### src/rtl/seg7_scan_ctrl_if.sv
// Display-load handshake and multiplexed 7-segment drive lines for seg7_scan_ctrl.
interface seg7_scan_ctrl_if;
    logic        load_valid;
    logic        load_ready;
    logic [15:0] digits;
    logic [3:0]  dp;
    logic        lz_en;
    logic [6:0]  seg7out;
    logic        seg7dp;
    logic [3:0]  seg7com;
    logic        frame_done;

    modport master (
        output load_valid, digits, dp, lz_en,
        input  load_ready, seg7out, seg7dp, seg7com, frame_done
    );

    modport slave (
        input  load_valid, digits, dp, lz_en,
        output load_ready, seg7out, seg7dp, seg7com, frame_done
    );
endinterface

### src/rtl/seg7_scan_ctrl.sv
// Four-digit multiplexed 7-segment scanner with blanking and a one-entry load buffer.
// state  | meaning
// BLANK  | all digit enables off for BLANK_CYC cycles at the start of a slot
// DRIVE  | digit idx enabled for SCAN_DIV-BLANK_CYC cycles
module seg7_scan_ctrl #(
    parameter int SCAN_DIV  = 12500,
    parameter int BLANK_CYC = 500
) (
    input  logic            clk,
    input  logic            rst,
    seg7_scan_ctrl_if.slave bus
);
    localparam int DRIVE_CYC = SCAN_DIV - BLANK_CYC;
    localparam int CW        = (SCAN_DIV > 2) ? $clog2(SCAN_DIV) : 1;

    typedef enum logic {ST_BLANK, ST_DRIVE} state_t;

    state_t        state, state_n;
    logic [1:0]    idx, idx_n;
    logic [CW-1:0] cnt, cnt_n;
    logic [15:0]   act_digits, pend_digits;
    logic [3:0]    act_dp, pend_dp;
    logic          pend_full;
    logic [6:0]    seg_r, seg_n;
    logic          dp_r, dp_n;
    logic [3:0]    com_r, com_n;
    logic          fd_r, fd_n;
    logic          last_blank, last_drive, boundary, accept, suppress;
    logic [3:0]    sel;

    function automatic logic [6:0] decode(input logic [3:0] d);
        case (d)
            4'd0:    decode = 7'b1000000;
            4'd1:    decode = 7'b1111001;
            4'd2:    decode = 7'b0100100;
            4'd3:    decode = 7'b0110000;
            4'd4:    decode = 7'b0011001;
            4'd5:    decode = 7'b0010010;
            4'd6:    decode = 7'b0000010;
            4'd7:    decode = 7'b1111000;
            4'd8:    decode = 7'b0000000;
            4'd9:    decode = 7'b0010000;
            default: decode = 7'b1111111;
        endcase
    endfunction

    always_comb begin
        last_blank = (state == ST_BLANK) && (cnt == CW'(BLANK_CYC - 1));
        last_drive = (state == ST_DRIVE) && (cnt == CW'(DRIVE_CYC - 1));
        boundary   = last_drive && (idx == 2'd3);
        accept     = bus.load_valid && !pend_full;

        state_n = state;
        idx_n   = idx;
        cnt_n   = cnt + CW'(1);
        if (last_blank) begin
            state_n = ST_DRIVE;
            cnt_n   = '0;
        end else if (last_drive) begin
            state_n = ST_BLANK;
            idx_n   = idx + 2'd1;
            cnt_n   = '0;
        end

        // Output regs carry the next state's view; active data only changes on entry to BLANK.
        sel = act_digits[{idx_n, 2'b00} +: 4];
        case (idx_n)
            2'd3:    suppress = bus.lz_en && (act_digits[15:12] == 4'd0);
            2'd2:    suppress = bus.lz_en && (act_digits[15:8] == 8'd0);
            2'd1:    suppress = bus.lz_en && (act_digits[15:4] == 12'd0);
            default: suppress = 1'b0;
        endcase

        seg_n = 7'h7F;
        dp_n  = 1'b1;
        com_n = 4'hF;
        if (state_n == ST_DRIVE) begin
            seg_n = suppress ? 7'h7F : decode(sel);
            dp_n  = ~act_dp[idx_n];
            com_n = ~(4'b0001 << idx_n);
        end
        fd_n = (state_n == ST_DRIVE) && (idx_n == 2'd3) && (cnt_n == CW'(DRIVE_CYC - 1));
    end

    always_ff @(posedge clk) begin
        if (rst) begin
            state       <= ST_BLANK;
            idx         <= 2'd0;
            cnt         <= '0;
            act_digits  <= '0;
            act_dp      <= '0;
            pend_digits <= '0;
            pend_dp     <= '0;
            pend_full   <= 1'b0;
            seg_r       <= 7'h7F;
            dp_r        <= 1'b1;
            com_r       <= 4'hF;
            fd_r        <= 1'b0;
        end else begin
            state <= state_n;
            idx   <= idx_n;
            cnt   <= cnt_n;
            seg_r <= seg_n;
            dp_r  <= dp_n;
            com_r <= com_n;
            fd_r  <= fd_n;
            if (boundary && pend_full) begin
                act_digits <= pend_digits;
                act_dp     <= pend_dp;
                pend_full  <= 1'b0;
            end
            if (accept) begin
                pend_digits <= bus.digits;
                pend_dp     <= bus.dp;
                pend_full   <= 1'b1;
            end
        end
    end

    assign bus.load_ready = !pend_full;
    assign bus.seg7out    = seg_r;
    assign bus.seg7dp     = dp_r;
    assign bus.seg7com    = com_r;
    assign bus.frame_done = fd_r;
endmodule

### src/flat_wrapper.sv
// flat-port wrapper written by rule: the top's interface ports become plain ports
module seg7_scan_ctrl_flat 
#(
    parameter int SCAN_DIV  = 12500,
    parameter int BLANK_CYC = 500
)
  (clk, rst, bus_load_valid, bus_digits, bus_dp, bus_lz_en, bus_load_ready, bus_seg7out, bus_seg7dp, bus_seg7com, bus_frame_done);
  seg7_scan_ctrl_if bus_i ();
  input  logic clk;
  input  logic rst;
  input wire logic [$bits(bus_i.load_valid)-1:0] bus_load_valid;
  input wire logic [$bits(bus_i.digits)-1:0] bus_digits;
  input wire logic [$bits(bus_i.dp)-1:0] bus_dp;
  input wire logic [$bits(bus_i.lz_en)-1:0] bus_lz_en;
  output wire logic [$bits(bus_i.load_ready)-1:0] bus_load_ready;
  output wire logic [$bits(bus_i.seg7out)-1:0] bus_seg7out;
  output wire logic [$bits(bus_i.seg7dp)-1:0] bus_seg7dp;
  output wire logic [$bits(bus_i.seg7com)-1:0] bus_seg7com;
  output wire logic [$bits(bus_i.frame_done)-1:0] bus_frame_done;
  assign bus_i.load_valid = bus_load_valid;
  assign bus_i.digits = bus_digits;
  assign bus_i.dp = bus_dp;
  assign bus_i.lz_en = bus_lz_en;
  assign bus_load_ready = bus_i.load_ready;
  assign bus_seg7out = bus_i.seg7out;
  assign bus_seg7dp = bus_i.seg7dp;
  assign bus_seg7com = bus_i.seg7com;
  assign bus_frame_done = bus_i.frame_done;
  seg7_scan_ctrl #(.SCAN_DIV(SCAN_DIV), .BLANK_CYC(BLANK_CYC)) u_core (.clk(clk), .rst(rst), .bus(bus_i));
endmodule
### config.mk
export PLATFORM = asap7
export DESIGN_NAME = seg7_scan_ctrl_flat
export DESIGN_NICKNAME = d
export VERILOG_FILES = /design/src/rtl/seg7_scan_ctrl_if.sv /design/src/rtl/seg7_scan_ctrl.sv /design/src/flat_wrapper.sv
export SDC_FILE = /design/constraint.sdc
export NUM_CORES = 1
export LEC_CHECK = 0
export BUFFER_PORTS_ARGS = -buffer_cell BUFx2_ASAP7_75t_R
export CORE_ASPECT_RATIO = 1.1
export CORE_MARGIN = 1.5
export CORE_UTILIZATION = 55
export CORNER = WC
export CTS_CLUSTER_DIAMETER = 8
export DETAILED_ROUTE_END_ITERATION = 10
export GPL_TIMING_DRIVEN = 0
export PLACE_DENSITY = 0.76
export RECOVER_POWER = 100
export SYNTH_ARGS = -nofsm -noshare
export SYNTH_HDL_FRONTEND = slang
export SYNTH_SLANG_ARGS = --single-unit
### constraint.sdc
# times in ps, capacitances in fF
create_clock -name clk -period 1500 [get_ports clk]
set_input_delay 225 -clock clk [delete_from_list [all_inputs] [get_ports clk]]
set_output_delay 225 -clock clk [all_outputs]
set_load 5 [all_outputs]
Word-level counts from Yosys, hierarchy flattened. Memories as Yosys holds them, arrays and structs flattened. A register that Yosys moved wholly into a read port is not among the register bits. Index checks and enable logic that the tools add are counted. Widths: inputs -> output; s select.

Memories: 1. Output and inout port bits: 14. Input port bits: 24. Register bits: 64. Bits in read-only memories: 112. Logic and storage cells: 56.

Memories: (no name shown) (words 16, bits a word 7, rd ports 1, clocked after memory_dff 1, wr ports 0, line seg7_scan_ctrl.sv:32) `case (d)`.

$add $sub $neg: 2. Bitwise logic cells: 4. Equal/unequal tests: 7. Mux-type cells: 11. Reductions and logical operators: 17. Shifts and indexed selects: 2. Order comparisons: 1.

Operator list (number): $eq 14x14->1 const B (2); $mux 14 (2); $shiftx 16x5->4 (1); $add 14x1->14 const B (1); $eq 14x9->1 const B (1); $logic_not 12->1 (1); $logic_and 1x1->1 (10); $logic_not 8->1 (1); $eq 2x2->1 const B (3); $mux 1 (5); $logic_not 4->1 (1); $mux 2 (2); $not 4->4 (1); $shl 1x2->4 const A (1); $lt 2x3->1 const B (1); $not 1->1 (3); $pmux 1 s3 (1); $reduce_or 3->1 (1); $add 2x1->2 const B (1); $bmux 1 s2 (1); $eq 2x1->1 const B (1); $reduce_bool 2->1 (1); $reduce_or 2->1 (1); $logic_not 1->1 (1).

Depth between registers and ports, before layout.
Depth after elaboration: 7. Depth in mapped cells: 10.

Worst setup path after synthesis. No wires, ideal clock.

Path kind: register -> register. Start: reg u_core.cnt[0]. End: reg u_core.seg_r[6], in the netlist u_core.bus.seg7out[6]. Clock period less this slack: 606.7 ps. Stages on the path, launching flop included: 9. Setup slack: 893.3 ps. Buffers on the path: 1. Data required time: 1489.4 ps. Arrival: 596.1 ps. Path through: DFFHQNx1 > OR5x1 > OR5x1 > BUFx3 > NOR3x1 > XNOR2x2 > AO221x1 > AO21x1 > AO221x2.

Word-level cells in the longest chain between the ends: 7. Elaborated cells on any way between the ends: 15.

Ends and longest elaborated chain: start, declared (line seg7_scan_ctrl.sv:20) `logic [CW-1:0] cnt, cnt_n;`; start signal, assigned (line seg7_scan_ctrl.sv:102) `cnt <= cnt_n;`; $eq 14x14->1 (line seg7_scan_ctrl.sv:49) `last_drive = (state == ST_DRIVE) && (cnt == CW'(DRIVE_CYC - 1));`; $logic_and 1x1->1 (line seg7_scan_ctrl.sv:49); $mux 2 (line seg7_scan_ctrl.sv:59) `end else if (last_drive) begin`; $mux 2 (line seg7_scan_ctrl.sv:56) `if (last_blank) begin`; $eq 2x1->1 / $eq 2x2->1 (equally long branches) (line seg7_scan_ctrl.sv:67) `case (idx_n)`; $pmux 1 s3 (line seg7_scan_ctrl.sv:67); $reduce_or 3->1 (no line); end, declared (line seg7_scan_ctrl.sv:24) `logic [6:0] seg_r, seg_n;`.

Parallel ways exist; a longest one is shown, timed or not. A chain may end at the register's enable or synchronous reset.

Worst setup path after layout.
Start: reg u_core.cnt[0]. End: reg u_core.act_digits[12].

Word-level cells in the longest chain between the ends: 4.

Ends and longest elaborated chain: $eq 14x14->1 (line seg7_scan_ctrl.sv:49); $logic_and 1x1->1 (line seg7_scan_ctrl.sv:49); $logic_and 1x1->1 (line seg7_scan_ctrl.sv:50) `boundary = last_drive && (idx == 2'd3);`; $logic_and 1x1->1 (line seg7_scan_ctrl.sv:107) `if (boundary && pend_full) begin`; end signal, assigned (line seg7_scan_ctrl.sv:108) `act_digits <= pend_digits;`; end, declared (line seg7_scan_ctrl.sv:21) `logic [15:0] act_digits, pend_digits;`.

No other way between the ends.

==> summary.txt <==
Cells and area
  • Ant. Diodes: 0
  • P&R area growth vs syn: 11.3%
  • Final std cells w/o fill: between 500 and 600
  • Fillcell total: between 500 and 600
  • FF+latch area: between 20 and 25 sq um
  • Multi-input gate area: around 24 sq um
  • Final Cell Area: between 50 and 60 sq um
  • Nets: a little under 500
  • Layout Utilization: 62.6%
  • Share of layout cells above drive strength 1: between 40% and 50%

Drt
  • Routed via count: about 3400
  • DR WL/cell: approximately 1.5 microns
  • Initial DRC count: roughly 130
  • M2 WL: about 340 microns
  • DR vias/cell: roughly 6.4
  • Final ANT Viol Nets: 0
  • 1st-pass router iterations: 4
  • M3 wire len: 402 microns
  • M4 Wirelength: just over 60 microns
  • DRC Markers: 0
  • WL final: 829 microns

Logic synthesis
  • Synth top area cells: DFFHQNx1 (40%), OA211x2 (11%), NAND2x1 (9.9%), BUFx2 (5.3%), INVx1 (3.8%)
  • Register area share after synthesis: between 30% and 40%
  • Syn_area_per_cell: 0.126 sq um
  • Synth warn: 1
  • Most used flip-flop cell after synthesis: DFFHQNx1
  • Cell Area, Synth: 51.9 sq um
  • Post-synth top area cell: DFFHQNx1
  • Syn Inst Count: between 400 and 500
  • Post-synthesis sequential element count: 71
  • Synth unique cells: 29
  • Yosys top cell area share: 39.9%
  • Mapped Nets: approximately 440
  • Async SR Flop Fraction: 0%

Global route
  • Global-route wire length before repair: around 1.4 mm
  • Tot GR Track Use: 6.40%
  • Largest net degree at the start of global routing: 12
  • Grt total ovfl: 0
  • Vias in the first global route: between 3000 and 4000

Placement
  • DPL Wire Length: ~650 microns
  • Port buffer count: 37
  • GPL Wtd Cong: between 0.5 and 0.6
  • Placed cell count: roughly 520
  • Placed inst area: about 57 sq um
  • DP Worst Slack: 853 ps

CTS
  • Hold Buf Count CTS: 0
  • Clock buffer depth: 2
  • CTS tree: done
  • Clock Latency Late Sink: a little under 100 ps
  • Root Buffer: BUFx2
  • TritonCTS Sinks: 71
  • Clock transition at path regs: 53 ps
  • Post-CTS Setup Inserts: 0
  • CTS buffer count: 9
  • H-tree depth: 3
  • CTS resizes: 0

STA
  • Setup ws final: just under 800 ps
  • Worst Skew: slightly above 10 ps
  • Final-report setup violation count: 0
  • Fin crit period: 706 ps
  • Tcrit/Tclk final: 47.1%
  • Worst-margin pin slew: between 100 and 150 ps
  • Worst slew margin: 58.9%
  • Max Clock Freq: around 1400 MHz
  • RSZ-0062 raised after global routing: no
  • Fin. Hold Viols: 0
  • TNS Setup: 0 ps
  • Slew Limit Fails: 0

Worst setup path
  • WP data required: 1576 ps
  • Reg2Reg Depth: 10
  • Crit. End Element: register
  • CP arrival: roughly 780 ps
  • WS Path Type: reg2reg
  • Startpoint types: register
  • Reg2Reg Setup Slack: about 800 ps
  • Crit-path max FO: 10

Floorplanning
  • Starting density of the core: 56.3%
  • Core ar.: just over 90 sq um
  • Site row count: 37
  • Die Y: about 13 microns
  • DIE WIDTH: approximately 12 microns
  • Die area: 162 sq um
  • I/O pin total: 38

Power and ir drop
  • LEAKAGE: 785 nW
  • PD cells: approximately 1400 nW/um^2
  • Worst vdd ir: ~550 uV

Flow run
  • Maxcap violations: 0

Worst hold path
  • Hold depth: 2
  • Worst hold path type: reg2reg

Outcome
  • Outcome: finished, final reports clean
## where the power goes
group	internal [mW]	switching, mW
clock	0.0147	0.0145
combinational	0.00372	0.00255
sequential	0.0452	0.00103
total	0.0636	0.0181
## layout by cell type, fill, tap and decap left out
cell / instances
NAND3x1: 1
NOR2x1: 5
AOI21x1: 2
AO221x1: 2
OR3x1: 17
INVx1: 45
BUFx4f: 2
BUFx6f: 1
BUFx10: 1
AO221x2: 2
INVx3: 1
OR5x1: 5
BUFx24: 1
XNOR2x2: 4
NAND2x1: 59
OR4x1: 7
AO21x1: 16
OA21x2: 6
AND3x1: 13
BUFx3: 3
AO31x2: 1
DFFHQNx1: 71
OA211x2: 47
OAI21x1: 7
AO22x1: 1
AND4x1: 6
BUFx2: 104
XOR2x2: 3
AND2x2: 18
NOR3x1: 5
AND5x1: 2
OR2x2: 5
## area by class of cell
class	count	area share (%)
Tap cell	74	3.74
Clock inverter	1	0.126
Inverter	45	3.41
Sequential cell	71	35.8
Clock buffer	14	2.78
Multi-Input combinational cell	234	41.5
Buffer	61	7.90
Timing Repair Buffer	37	4.67
## cells by family (layout without fill, tap and decap cells)
| kind of cell | after synthesis | count (layout) | synth area share [%] |
|---|---|---|---|
| xor+xnor | 7 | 7 | 2.16 |
| flops | 71 | 71 | 39.9 |
| compound gates | 84 | 84 | 18.3 |
| buf+inv | 106 | 158 | 13.9 |
| simple gates | 143 | 143 | 25.7 |
## worst max-delay path, cell delays in order (launching register included)
cell and delay (ps):
DFFHQNx1 122, OR5x1 93, OR5x1 77, BUFx2 52, OR3x1 74, OR3x1 52
BUFx2 50, BUFx2 66, NAND2x1 27, OA211x2 41, BUFx2 25
## path summary, 6_finish.rpt
path	to	start
setup / recovery	u_core.act_digits[12]	u_core.cnt[0]
hold / removal	u_core.cnt[5]	u_core.cnt[5]
hold reg to reg	u_core.cnt[5]	u_core.cnt[5]
setup reg to reg	u_core.act_digits[12]	u_core.cnt[0]
## through the flow
stage               hold slack (ps)  power, mW
finish                          108     0.0825
global route                    113     0.0847
CTS                             108     0.0829
detailed placement              108     0.0552
global placement                108     0.0551
floorplan                       103     0.0537
## state kept, by name, indices dropped and copies added (netlist names), 2 cells and up
register,flops
u_core.act_digits,16
u_core.pend_digits,16
u_core.cnt,14
u_core.bus.seg7out,7
u_core.act_dp,4
u_core.bus.seg7com,4
u_core.pend_dp,4
u_core.idx,2
## Yosys cell counts, types with 3 or more instances
cell and number:
OR5x1 5, OAI21x1 7, NOR2x1 5, OA21x2 6, AND4x1 6, AO21x1 16, OR3x1 17, XOR2x2 3
INVx1 45, DFFHQNx1 71, AND3x1 13, OR4x1 7, AND2x2 18, OA211x2 47, BUFx3 19, NOR3x1 5
XNOR2x2 4, BUFx2 38, NAND2x1 59, OR2x2 5
## routing by layer
metal  vias to the layer above  share of wire, %  track usage [%]
M7                           -                 0                0
M6                           0                 0                0
M5                           0               3.5             2.89
M4                          24               7.5             1.95
M3                         145                48             12.6
M2                        1796                40             13.8
M1                        1449                 -                -
Note: power is estimated with default switching activity, not from simulation.
